==> src/rtl/clock_pkg.sv <==
// Shared types and constants for the clock time-set key path.
package clock_pkg;

  typedef enum logic [1:0] {
    IDLE   = 2'd0,
    HOLD   = 2'd1,
    REPEAT = 2'd2
  } key_st_t;

  localparam int unsigned KEY_HU = 0;
  localparam int unsigned KEY_HD = 1;
  localparam int unsigned KEY_MU = 2;
  localparam int unsigned KEY_MD = 3;
  localparam int unsigned KEY_SU = 4;
  localparam int unsigned KEY_SD = 5;

endpackage

==> src/rtl/key_channel.sv <==
// One key: 2-flop sync, counter debounce, press pulse FSM.
// Auto-repeat (HOLD -> REPEAT timing) is built only when KEY_REPEAT_EN is defined.
module key_channel
  import clock_pkg::*;
#(
  parameter int unsigned DB_CYCLES     = 200,
  parameter int unsigned HOLD_CYCLES   = 5000,
  parameter int unsigned REPEAT_CYCLES = 2000
) (
  input  logic clk,
  input  logic rst_n,
  input  logic key_raw,
  output logic level,
  output logic pulse
);

  localparam int unsigned DbW = $clog2(DB_CYCLES + 1);

  logic [1:0]     sync_q;
  logic           sync;
  logic [DbW-1:0] db_cnt_q, db_cnt_d;
  logic           level_q, level_d;
  logic           pulse_q, pulse_d;
  logic           rise;
  key_st_t        state_q, state_d;

  assign sync = sync_q[1];

  always_comb begin
    db_cnt_d = '0;
    level_d  = level_q;
    if (sync != level_q) begin
      if (db_cnt_q == DbW'(DB_CYCLES - 1)) begin
        level_d = sync;
      end else begin
        db_cnt_d = db_cnt_q + DbW'(1);
      end
    end
  end

  // FSM decisions use level_d so a press pulse coincides with the level rise
  // and a release wins over a terminal count on the same edge.
  assign rise = level_d & ~level_q;

`ifdef KEY_REPEAT_EN
  localparam int unsigned TMax = (HOLD_CYCLES > REPEAT_CYCLES) ? HOLD_CYCLES : REPEAT_CYCLES;
  localparam int unsigned TW   = $clog2(TMax + 1);

  logic [TW-1:0] t_cnt_q, t_cnt_d;
  logic          hold_done, rep_done;

  assign hold_done = (t_cnt_q == TW'(HOLD_CYCLES - 1));
  assign rep_done  = (t_cnt_q == TW'(REPEAT_CYCLES - 1));

  always_comb begin
    state_d = state_q;
    t_cnt_d = t_cnt_q;
    unique case (state_q)
      IDLE: begin
        if (rise) begin
          state_d = HOLD;
          t_cnt_d = '0;
        end
      end
      HOLD: begin
        if (!level_d) begin
          state_d = IDLE;
          t_cnt_d = '0;
        end else if (hold_done) begin
          state_d = REPEAT;
          t_cnt_d = '0;
        end else begin
          t_cnt_d = t_cnt_q + TW'(1);
        end
      end
      REPEAT: begin
        if (!level_d) begin
          state_d = IDLE;
          t_cnt_d = '0;
        end else if (rep_done) begin
          t_cnt_d = '0;
        end else begin
          t_cnt_d = t_cnt_q + TW'(1);
        end
      end
      default: begin
        state_d = IDLE;
        t_cnt_d = '0;
      end
    endcase
  end

  always_comb begin
    pulse_d = 1'b0;
    unique case (state_q)
      IDLE:    pulse_d = rise;
      HOLD:    pulse_d = level_d & hold_done;
      REPEAT:  pulse_d = level_d & rep_done;
      default: pulse_d = 1'b0;
    endcase
  end

  always_ff @(posedge clk or negedge rst_n) begin
    if (!rst_n) begin
      t_cnt_q <= '0;
    end else begin
      t_cnt_q <= t_cnt_d;
    end
  end
`else
  // Timing parameters are accepted but have no effect without auto-repeat.
  logic unused_params;
  assign unused_params = ^{HOLD_CYCLES, REPEAT_CYCLES};

  always_comb begin
    state_d = state_q;
    unique case (state_q)
      IDLE:    if (rise) state_d = HOLD;
      HOLD:    if (!level_d) state_d = IDLE;
      default: state_d = IDLE;
    endcase
  end

  always_comb begin
    pulse_d = 1'b0;
    unique case (state_q)
      IDLE:    pulse_d = rise;
      default: pulse_d = 1'b0;
    endcase
  end
`endif

  always_ff @(posedge clk or negedge rst_n) begin
    if (!rst_n) begin
      state_q <= IDLE;
    end else begin
      state_q <= state_d;
    end
  end

  always_ff @(posedge clk or negedge rst_n) begin
    if (!rst_n) begin
      sync_q   <= '0;
      db_cnt_q <= '0;
      level_q  <= 1'b0;
      pulse_q  <= 1'b0;
    end else begin
      sync_q   <= {sync_q[0], key_raw};
      db_cnt_q <= db_cnt_d;
      level_q  <= level_d;
      pulse_q  <= pulse_d;
    end
  end

  assign level = level_q;
  assign pulse = pulse_q;

endmodule

==> src/rtl/key_conditioner.sv <==
// Conditions the six time-set buttons: one key_channel per key plus KEY_ANY.
// Auto-repeat is enabled by defining KEY_REPEAT_EN.
module key_conditioner
  import clock_pkg::*;
#(
  parameter int unsigned N_KEYS        = 6,
  parameter int unsigned DB_CYCLES     = 200,
  parameter int unsigned HOLD_CYCLES   = 5000,
  parameter int unsigned REPEAT_CYCLES = 2000
) (
  input  logic              CP,
  input  logic              CR,
  input  logic [N_KEYS-1:0] KEY_IN,
  output logic [N_KEYS-1:0] KEY_LEVEL,
  output logic [N_KEYS-1:0] KEY_PULSE,
  output logic              KEY_ANY
);

  for (genvar i = 0; i < N_KEYS; i++) begin : g_key
    key_channel #(
      .DB_CYCLES    (DB_CYCLES),
      .HOLD_CYCLES  (HOLD_CYCLES),
      .REPEAT_CYCLES(REPEAT_CYCLES)
    ) u_channel (
      .clk    (CP),
      .rst_n  (CR),
      .key_raw(KEY_IN[i]),
      .level  (KEY_LEVEL[i]),
      .pulse  (KEY_PULSE[i])
    );
  end

  assign KEY_ANY = |KEY_LEVEL;

endmodule
==> config.mk <==
export PLATFORM = ihp-sg13g2
export DESIGN_NAME = key_conditioner
export DESIGN_NICKNAME = d
export VERILOG_FILES = /design/src/rtl/clock_pkg.sv /design/src/rtl/key_channel.sv /design/src/rtl/key_conditioner.sv
export SDC_FILE = /design/constraint.sdc
export NUM_CORES = 1
export LEC_CHECK = 0
export BUFFER_PORTS_ARGS = -buffer_cell sg13g2_buf_2
export CORE_MARGIN = 25
export CORE_UTILIZATION = 34
export CTS_BUF_LIST = sg13g2_buf_4
export DETAILED_ROUTE_END_ITERATION = 16
export HOLD_SLACK_MARGIN = 0.03
export PLACE_DENSITY = 0.62
export SYNTH_ARGS = -nofsm -noshare
export SYNTH_HDL_FRONTEND = slang
export SYNTH_SLANG_ARGS = --single-unit
==> constraint.sdc <==
create_clock -name CP -period 0.9 [get_ports CP]
set_input_delay 0.18 -clock CP [delete_from_list [all_inputs] [get_ports CP]]
set_output_delay 0.18 -clock CP [all_outputs]
set_load 0.02 [all_outputs]
==> summary.md, run 1 <==
| Metric | Value |
|---|---|
| CP peak stage delay | `0.19 ns` |
| Detailed Route WL | `8440 µm` |
| First-pass GRT wire length | `14300 µm` |
| Post-synth top flop | `dfrbpq_1` |
| Comb pwr share | `3.6%` |
| Critical path buffers and inverters | `1` |
| Vert. Die Dim | `184 µm` |
| Commonest cells in the netlist | `dfrbpq_1 (78), nor2_1 (55), xor2_1 (24)` |
| RSZ-0062 raised after global routing | `yes` |
| Status | `finished, violations left` |
| N_taps | `0` |
| Post-route insts no fill | `396` |
| Flop-to-flop setup slack | `-0.01 ns` |
| HP Class | `in2async` |
| CTS tree | `built` |
| Period utilisation layout | `109%` |
| Clock Path Buffers | `2` |
| Net Sw Power | `0.874 mW` |
| Synth-to-Final Area Change | `19.1%` |
| Drt pass-1 iters | `4` |
| Sw frac | `13.5%` |
| Avg WL per Cell | `21.3 µm` |
| Final worst slack | `-0.0848 ns` |
| Nets | `404` |
| P_leak | `653 nW` |
| DRT antenna net count | `0` |
| Slew headroom | `90.1%` |
| Critical path arrival | `0.80 ns` |
| Clk sinks | `78` |
| Syn Inst Count | `297` |
| Drt drc | `0` |
| Crit-path slowest cell | `dfrbpq_2` |
| Layer with the highest usage | `Metal2` |
| Slew Viols, Final | `0` |
| Die extent in x | `184 µm` |
| GR Util Metal3 | `6.15%` |
| Max-fanout violation count | `1` |
| Yosys Warn Count | `1` |
| Startpoint types | `flop` |
| Ant. Diodes | `0` |
| Max Cap Viol | `0` |
| Critical path class | `reg2out` |
| Final hold slack | `0.161 ns` |
| Yosys top cell area share | `62.9%` |
| Initial antenna violation count | `0` |
| Pin count of the biggest net entering global routing | `17` |
| Post-Synthesis Cell Area | `6080 µm²` |
| Layout Skew | `0.00442 ns` |
| Num CTS Buffers | `17` |
| Most common cell in the netlist | `dfrbpq_1` |
| Failing checks | `fanout limit, setup timing` |
| CP required | `0.72 ns` |
| HPWL after DPL | `6040 µm` |
| Int Power | `5.58 mW` |
| Worst-Margin Slew | `0.248 ns` |
| Fin. Hold Viols | `0` |
| Critical path fanouts, max | `2` |
| Core ar. | `17100 µm²` |
| Clk slew on worst S/H paths | `0.04 ns` |
| Grt Metal2 use | `8.93%` |
| Sequential share of power | `74.5%` |
| DR vias/cell | `5.59` |
| Overflow after GRT | `0` |
| Clock Power Share | `21.9%` |
| Finished Core Util | `42.4%` |
| Initial Util | `35.6%` |
| Family with the most delay on the worst path | `simple AND/OR/NAND/NOR gates` |
| Layout cell share with drive strength beyond 1 | `22.5%` |
| Seq/Total Area, Yosys | `62.9%` |
| Clk Latency, worst-skew pair | `0.28 ns` |
| Synth unique cells | `18` |
| Main area contributors after synthesis | `dfrbpq_1 (63%), nor2_1 (6.6%), xor2_1 (5.7%)` |
| GPL Wtd Cong | `0.486` |
| VDD IR-drop max | `7360 µV` |
| Die ar. | `33700 µm²` |
| CTS root buf | `buf_4` |
| Synth Register Bits | `78` |
| Final min period | `0.985 ns` |
| Setup TNS | `-0.0963 ns` |
| Design Power | `6.45 mW` |
| # rows | `34` |
| Inst Count DP | `361` |
| # IOs | `21` |
| Total number of vias | `2213` |
| Crit end category | `output port` |
| Max H-tree Level | `4` |
| DR iter-0 viols | `104` |
| Syn Area/Cell | `20.5 µm²` |
| Pwr Density | `891 nW/µm²` |
| Grt Metal4 use | `0%` |
| Setup Viol. Count Final | `2` |
| Worst path cell trace | `nor4_2, nand2_2, buf_8` |
| Vias in the first global route | `2418` |
| GRT Resource Usage Total | `3.70%` |
| FMAX | `1020 MHz` |
| Area leader, netlist | `dfrbpq_1` |
| Syn Nets | `305` |
| IO buf count | `20` |
sequential cells by signal (all words and copies together), names as in the netlist:
signal and count:
g_key.u_channel.db_cnt_q 48, g_key.u_channel.level 6, g_key.u_channel.sync_q 12, g_key.u_channel.state_q 6, g_key.u_channel.pulse 6
final timing paths:
path / cells past startpoint / to / from
setup reg to reg: 4 / g_key[5].u_channel.state_q[0] / g_key[5].u_channel.db_cnt_q[4]
max in group asynchronous: 2 / g_key[4].u_channel.db_cnt_q[4] / CR
min in group CP: 0 / g_key[1].u_channel.sync_q[1] / g_key[1].u_channel.sync_q[0]
hold / removal: 1 / g_key[0].u_channel.db_cnt_q[3] / CR
setup / recovery: 3 / KEY_ANY / g_key[2].u_channel.level
hold reg to reg: 0 / g_key[1].u_channel.sync_q[1] / g_key[1].u_channel.sync_q[0]
power by group through the flow:
stage / clock network (mW) / registers, mW / logic [mW]
2_1_floorplan: 0 / 4.86 / 0.0752
3_3_place_gp: 0 / 4.85 / 0.206
3_5_place_dp: 0 / 4.85 / 0.210
4_1_cts: 1.48 / 4.80 / 0.234
5_1_grt: 1.60 / 4.81 / 0.263
6_report: 1.41 / 4.81 / 0.232
cell families after synthesis:
logic type | after synthesis | share of synthesized area [%]
mux | 12 | 3.58
compound gates | 6 | 0.896
flops | 78 | 62.9
xor+xnor | 42 | 10.0
buf+inv | 18 | 1.97
simple gates | 141 | 20.7
routing by layer:
metal,wire (µm),up-vias
Metal2,4570,959
Metal3,3790,10
Metal4,75,0
Metal5,0,-
Metal1,-,1244
stage by stage:
stage	instance area, µm²	worst slack (ns)
after global routing	7240	-0.199
after floorplan	6080	0.0482
after CTS	7170	-0.128
after global placement	6660	0.0554
after detailed placement	6660	0.0172
final	7240	-0.0848
final cells by class:
class / count / area [µm²]
Fill cell: 1029 / 9850
Sequential cell: 78 / 3860
Multi-Input combinational cell: 201 / 2170
Timing Repair Buffer: 92 / 920
Clock buffer: 17 / 247
Inverter: 6 / 32.7
Clock inverter: 2 / 10.9
timing repair:
action / in CTS / in global routing
resized for setup: 16 / 18
setup buffers: 9 / 5
endpoints found under the setup margin: 6 / 20
endpoints found under the hold margin: 6 / 0
hold buffers: 6 / 0
pin swaps: 4 / 18
layout by cell type (no fill, tap or decap), types with 18 or more instances in the layout:
| cell | Yosys | routed |
|---|---|---|
| xnor2_1 | 18 | 18 |
| dfrbpq_2 | 0 | 21 |
| xor2_1 | 24 | 24 |
| nor2_1 | 55 | 53 |
| buf_1 | 12 | 52 |
| buf_2 | 0 | 24 |
| buf_4 | 0 | 18 |
| dfrbpq_1 | 78 | 57 |
Note: power is estimated with default switching activity, not from simulation.
==> inputs of run 2 (changes only) <==
CORE_ASPECT_RATIO = 0.8   (was unset)
SLEW_MARGIN = 10   (was unset)
==> run 2 against run 1 <==
  * The run still ends with fanout limit, setup timing unresolved
  * First-iteration DRC count up 36%
  * Final area is 2.9% higher
  * Hold slack gained 0.036 ns
  * Final cell count up 3.0%
  * Register-to-register slack hardly changed
  * Critical endpoint unchanged
  * Largest cell class unchanged
==> summary.md, run 2 (same netlist as run 1, synthesis figures left out) <==
| Metric | Value |
|---|---|
| Status | `finished, violations left` |
| Failing checks | `fanout limit, setup timing` |
| Drt drc | `0 (unchanged)` |
| Die ar. | `33800 µm² (+0.25%)` |
| Design Power | `6.46 mW (+0.21%)` |
| Initial antenna violation count | `0 (unchanged)` |
| Die extent in x | `199 µm (+8.6%)` |
| Period utilisation layout | `112% (+2.2 points)` |
| Clk slew on worst S/H paths | `0.04 ns (about the same)` |
| CP required | `0.72 ns (about the same)` |
| Final hold slack | `0.196 ns (+0.0355 ns)` |
| Final worst slack | `-0.105 ns (-0.0200 ns)` |
| Net Sw Power | `0.879 mW (+0.64%)` |
| Pin count of the biggest net entering global routing | `17 (unchanged)` |
| R2r worst-path depth | `4 (unchanged)` |
| Most flops, register | `g_key.u_channel.db_cnt_q` |
| Footprint of the multi-input gates | `2210 µm² (+1.7%)` |
| Most frequent cells in the layout | `buf_1 (61), dfrbpq_1 (59), nor2_1 (54), buf_2 (25), xor2_1 (24)` |
| Reg-to-reg startpoint | `g_key[0].u_channel.db_cnt_q[2]` |
| Drt pass-1 iters | `4 (unchanged)` |
| Worst Setup EP | `KEY_ANY` |
| CTS root buf | `buf_4` |
| Comb pwr share | `3.7% (about the same)` |
| Critical path fanouts, max | `2 (unchanged)` |
| DR vias/cell | `5.61 (+0.30%)` |
| Metal2 wire length | `4410 µm (-3.4%)` |
| Num CTS Buffers | `17 (unchanged)` |
| Clock Path Buffers | `2 (unchanged)` |
| FMAX | `995 MHz (-2.0%)` |
| Commonest non-fill, non-tap cell in the layout | `buf_1` |
| Metal4 routed WL | `98 µm (+31%)` |
| Nets | `416 (+3.0%)` |
| Total number of vias | `2287 (+3.3%)` |
| Metal3 WL | `4060 µm (+7.1%)` |
| Critical path arrival | `0.82 ns (+0.02 ns)` |
| N_taps | `0 (unchanged)` |
| Largest regs | `g_key.u_channel.db_cnt_q: 48 flops, g_key.u_channel.sync_q: 12 flops` |
| GPL Wtd Cong | `0.491 (+0.99%)` |
| Worst-Margin Slew | `0.201 ns (-0.0475 ns)` |
| GRT Resource Usage Total | `3.62% (-0.073 points)` |
| Detailed Route WL | `8570 µm (+1.6%)` |
| Int Power | `5.59 mW (+0.14%)` |
| Clk Latency, worst-skew pair | `0.28 ns (about the same)` |
| Pwr Density | `868 nW/µm² (-2.6%)` |
| IO buf count | `20 (unchanged)` |
| # IOs | `21 (unchanged)` |
| Final min period | `1.00 ns (+0.0200 ns)` |
| Slew Viols, Final | `0 (unchanged)` |
| Max-fanout violation count | `1 (unchanged)` |
| DRT antenna net count | `0 (unchanged)` |
| Worst Setup SP | `g_key[3].u_channel.level` |
| VDD IR-drop max | `9640 µV (+31%)` |
| Avg WL per Cell | `21.0 µm (-1.4%)` |
| Setup Viol. Count Final | `3 (+1)` |
| Synth-to-Final Area Change | `22.5%` |
| Post-route insts no fill | `408 (+3.0%)` |
| Overflow after GRT | `0 (unchanged)` |
| Vert. Die Dim | `170 µm (-7.7%)` |
| HPWL after DPL | `6330 µm (+4.8%)` |
| Sequential share of power | `74.5% (about the same)` |
| Clock Power Share | `21.9% (about the same)` |
| Sw frac | `13.6% (+0.058 points)` |
| First-pass GRT wire length | `14000 µm (-1.9%)` |
| Startpoint types | `flop` |
| Initial Util | `34.9% (-0.71 points)` |
| Largest register FFs | `48 (unchanged)` |
| RSZ-0062 raised after global routing | `yes` |
| P_leak | `667 nW (+2.1%)` |
| # rows | `31 (-8.8%)` |
| Post-Place Setup Slack | `-0.00636 ns (-0.0235 ns)` |
| DR iter-0 viols | `141 (+36%)` |
| Vias in the first global route | `2445 (+1.1%)` |
| Ant. Diodes | `0 (unchanged)` |
| Core ar. | `17400 µm² (+2.0%)` |
| Fin. Hold Viols | `0 (unchanged)` |
| Max H-tree Level | `4 (unchanged)` |
| Register Area | `3860 µm² (about the same)` |
| Layout cell share with drive strength beyond 1 | `22.5% (+0.074 points)` |
| Layout Skew | `0.00752 ns (+0.00310 ns)` |
| Inst Count DP | `365 (+1.1%)` |
| Finished Core Util | `42.7% (+0.34 points)` |
| Worst R2R End | `g_key[0].u_channel.state_q[0]` |
| HP Class | `reg2reg` |
| Clk sinks | `78 (unchanged)` |
| Fill cells | `1042 (+1.3%)` |
| Critical path class | `reg2out` |
| Max Cap Viol | `0 (unchanged)` |
| Flop-to-flop setup slack | `-0.02 ns (about the same)` |
| Crit end category | `output port` |
| CTS tree | `built` |
| Slew headroom | `92.0% (+1.9 points)` |
[run 2: cell count changes in the layout (fill, tap and decap cells not counted), sizes merged]
cell | previous run | this run
buf | 103 | 115
[run 2: metrics by stage]
stage | instance area (µm²) | TNS, ns
after floorplan | 6080 | 0
after global placement | 6650 | 0
after detailed placement | 6650 | -0.00636
after CTS | 7130 | -0.142
after global routing | 7450 | -0.745
final | 7450 | -0.145
[run 2: final cells by class]
class,instances,share of cell area [%]
Timing Repair Buffer,104,14.7
Clock inverter,2,0.146
Clock buffer,17,3.31
Inverter,6,0.439
Sequential cell,78,51.8
Multi-Input combinational cell,201,29.6
[run 2: worst min path at each step]
stage	startpoint	endpoint	cells past startpoint	slack, ns
after floorplan	g_key[0].u_channel.sync_q[0]	g_key[0].u_channel.sync_q[1]	0	0.18
after global placement	g_key[2].u_channel.sync_q[0]	g_key[2].u_channel.sync_q[1]	0	0.19
after detailed placement	g_key[3].u_channel.sync_q[0]	g_key[3].u_channel.sync_q[1]	0	0.19
after CTS	g_key[3].u_channel.sync_q[0]	g_key[3].u_channel.sync_q[1]	0	0.20
after global routing	g_key[3].u_channel.sync_q[0]	g_key[3].u_channel.sync_q[1]	0	0.20
final	g_key[3].u_channel.sync_q[0]	g_key[3].u_channel.sync_q[1]	0	0.20
[run 2: worst max-delay path: stages, from the launching register on]
cell,delay [ns]
dfrbpq_2,0.20
nor4_2,0.16
nand2_1,0.08
buf_2,0.11
[run 2: power groups by stage]
| stage | Sequential, mW | Clock [mW] | Combinational [mW] |
|---|---|---|---|
| 2_1_floorplan | 4.86 | 0 | 0.0752 |
| 3_3_place_gp | 4.85 | 0 | 0.193 |
| 3_5_place_dp | 4.86 | 0 | 0.198 |
| 4_1_cts | 4.80 | 1.47 | 0.223 |
| 5_1_grt | 4.82 | 1.60 | 0.266 |
| 6_report | 4.81 | 1.41 | 0.237 |
[run 2: metal layers]
metal | track usage (%) | up-vias | part of all wire (%)
Metal1 | - | 1268 | -
Metal2 | 8.44 | 1004 | 51
Metal3 | 6.27 | 15 | 47
Metal4 | 0 | 0 | 1.1
Metal5 | 0 | - | 0
[run 2: what timing repair did]
action,CTS,global route
endpoints found under the setup margin,6,27
resized for setup,12,32
pin swaps,4,19
endpoints found under the hold margin,6,0
setup buffers,5,15
hold buffers,6,0
==> inputs of run 3 (changes only) <==
BUFFER_PORTS_ARGS = unset   (was -buffer_cell sg13g2_buf_2)
CTS_CLUSTER_DIAMETER = 30   (was unset)
DONT_BUFFER_PORTS = 1   (was unset)
PLACE_DENSITY = 0.61   (was 0.62)
==> run 3 against run 2 <==
  * The flow still finishes with violations (fanout limit, setup timing)
  * Final cell count is 11% lower
  * Critical path depth unchanged
  * Sequential cell count did not move
  * Largest power group unchanged
  * Highest routed layer unchanged
==> summary.md, run 3 (same netlist as run 1, synthesis figures left out) <==
| Metric | Value |
|---|---|
| Status | `finished, violations left` |
| Failing checks | `fanout limit, setup timing` |
| Startpoint types | `flop` |
| HPWL after DPL | `5400 µm (-15%)` |
| Core ar. | `17400 µm² (unchanged)` |
| Worst-Margin Slew | `0.273 ns (+0.0720 ns)` |
| Clk sinks | `78 (unchanged)` |
| Largest regs | `g_key.u_channel.db_cnt_q: 48 flops, g_key.u_channel.sync_q: 12 flops` |
| DR iter-0 viols | `91 (-35%)` |
| Vias in the first global route | `2315 (-5.3%)` |
| Total number of vias | `2115 (-7.5%)` |
| Metal2 wire length | `4020 µm (-8.9%)` |
| Family with the most delay on the worst path | `simple AND/OR/NAND/NOR gates` |
| GR Util Metal3 | `6.08% (-0.20 points)` |
| Placed instance area | `6340 µm² (-4.6%)` |
| FMAX | `1010 MHz (+1.8%)` |
| Max H-tree Level | `4 (unchanged)` |
| Grt Metal4 use | `0% (unchanged)` |
| Commonest non-fill, non-tap cell in the layout | `dfrbpq_1` |
| Slew headroom | `89.1% (-2.9 points)` |
| Pin count of the biggest net entering global routing | `79 (+62)` |
| GRT Resource Usage Total | `3.40% (-0.22 points)` |
| Fin. Hold Viols | `0 (unchanged)` |
| CP required | `0.72 ns (about the same)` |
| Critical path class | `reg2out` |
| Nets | `373 (-10%)` |
| Largest register FFs | `48 (unchanged)` |
| Critical path buffers and inverters | `1 (unchanged)` |
| Final worst slack | `-0.0873 ns (+0.0175 ns)` |
| Final min period | `0.987 ns (-0.0175 ns)` |
| GPL Wtd Cong | `0.492 (+0.16%)` |
| VDD IR-drop max | `7740 µV (-20%)` |
| # rows | `31 (unchanged)` |
| CTS root buf | `buf_4` |
| Clk Latency, worst-skew pair | `0.28 ns (about the same)` |
| Max-fanout violation count | `2 (+1)` |
| Detailed Route WL | `7980 µm (-6.9%)` |
| Die extent in x | `199 µm (unchanged)` |
| Most frequent cells in the layout | `dfrbpq_1 (60), nor2_1 (55), buf_1 (42), xor2_1 (24)` |
| N_taps | `0 (unchanged)` |
| # IOs | `21 (unchanged)` |
| Initial antenna violation count | `0 (unchanged)` |
| Max Cap Viol | `0 (unchanged)` |
| DR vias/cell | `5.79 (+3.4%)` |
| IO buf count | `0 (-100%)` |
| Critical path arrival | `0.81 ns (about the same)` |
| Drt pass-1 iters | `4 (unchanged)` |
| First-pass GRT wire length | `13200 µm (-5.9%)` |
| Initial Util | `34.9% (unchanged)` |
| Pwr Density | `925 nW/µm² (+6.5%)` |
| Layout cell share with drive strength beyond 1 | `16.7% (-5.8 points)` |
| Final Instance Area | `6920 µm² (-7.1%)` |
| HP Class | `in2async` |
| CTS tree | `built` |
| Ant. Diodes | `0 (unchanged)` |
| Post-Place Setup Slack | `0.00701 ns (+0.0134 ns)` |
| Layer with the highest usage | `Metal2` |
| P_leak | `692 nW (+3.8%)` |
| Period utilisation layout | `110% (-1.9 points)` |
| Design Power | `6.40 mW (-1.0%)` |
| Clock Path Buffers | `2 (unchanged)` |
| Final hold slack | `0.00944 ns (-0.187 ns)` |
| Overflow after GRT | `0 (unchanged)` |
| Setup Viol. Count Final | `1 (-2)` |
| Worst path cell trace | `nor4_2, nand2_1, buf_4` |
| Slew Viols, Final | `0 (unchanged)` |
| Die ar. | `33800 µm² (unchanged)` |
| Layout Skew | `0.00516 ns (-0.00236 ns)` |
| Metal3 WL | `3920 µm (-3.5%)` |
| Synth-to-Final Area Change | `13.9%` |
| Critical path fanouts, max | `2 (unchanged)` |
| Num CTS Buffers | `17 (unchanged)` |
| Vert. Die Dim | `170 µm (unchanged)` |
| Drt drc | `0 (unchanged)` |
| Most flops, register | `g_key.u_channel.db_cnt_q` |
| Flop-to-flop setup slack | `0 ns (+0.02 ns)` |
| CP peak stage delay | `0.19 ns (about the same)` |
| Inst Count DP | `332 (-9.0%)` |
| Crit-path slowest cell | `dfrbpq_2` |
| Post-route insts no fill | `365 (-11%)` |
| Avg WL per Cell | `21.9 µm (+4.1%)` |
| Metal4 routed WL | `43 µm (-56%)` |
| Crit end category | `output port` |
| Clk slew on worst S/H paths | `0.04 ns (about the same)` |
| RSZ-0062 raised after global routing | `yes` |
| DRT antenna net count | `0 (unchanged)` |
| Grt Metal2 use | `7.69% (-0.75 points)` |
[run 3: changes by cell type in the layout (fill, tap and decap cells not counted)]
cell / before / now
nor4_1: 1 / 2
dfrbpq_1: 59 / 60
buf_1: 61 / 42
nor2_2: 1 / 0
buf_2: 25 / 6
buf_4: 17 / 18
nor4_2: 6 / 5
dlygate4sd3_1: 6 / 10
buf_16: 2 / 0
nor2_1: 54 / 55
dfrbpq_2: 19 / 18
buf_8: 10 / 2
[run 3: cell type report]
class	count	area (µm²)
Clock inverter	2	10.9
Fill cell	1051	10500
Sequential cell	78	3850
Clock buffer	17	247
Multi-Input combinational cell	201	2190
Timing Repair Buffer	61	584
Inverter	6	32.7
[run 3: final timing paths]
path | from | endpoint | cells after the start
hold reg to reg | g_key[3].u_channel.sync_q[0] | g_key[3].u_channel.sync_q[1] | 0
min in group CP | g_key[3].u_channel.sync_q[0] | g_key[3].u_channel.sync_q[1] | 0
max in group asynchronous | CR | g_key[3].u_channel.pulse | 1
setup / recovery | g_key[0].u_channel.level | KEY_ANY | 3
setup reg to reg | g_key[0].u_channel.db_cnt_q[2] | g_key[0].u_channel.state_q[0] | 4
hold / removal | CR | g_key[4].u_channel.pulse | 0
[run 3: report_power, final]
| part | switching [mW] | internal (mW) |
|---|---|---|
| Combinational | 0.0769 | 0.0846 |
| Clock | 0.732 | 0.693 |
| Sequential | 0.0387 | 4.77 |
[run 3: metal layers]
metal   up-vias  part of all wire, %
Metal1     1183                    -
Metal2      923                   50
Metal3        9                   49
Metal4        0                 0.54
Metal5        -                    0
[run 3: repair_timing]
action,4_1_cts,5_1_grt
hold buffers,6,4
endpoints found under the setup margin,1,25
setup buffers,0,4
hold endpoints to repair,6,3
pin swaps,2,6
gates cloned,0,0
gates resized for setup,3,29
[run 3: metrics by stage]
stage | utilization [%] | setup TNS (ns)
final | 39.7 | -0.0873
after global routing | 39.7 | -0.361
after CTS | 38.5 | -0.133
after detailed placement | 36.4 | 0
after global placement | 36.4 | 0
after floorplan | - | 0
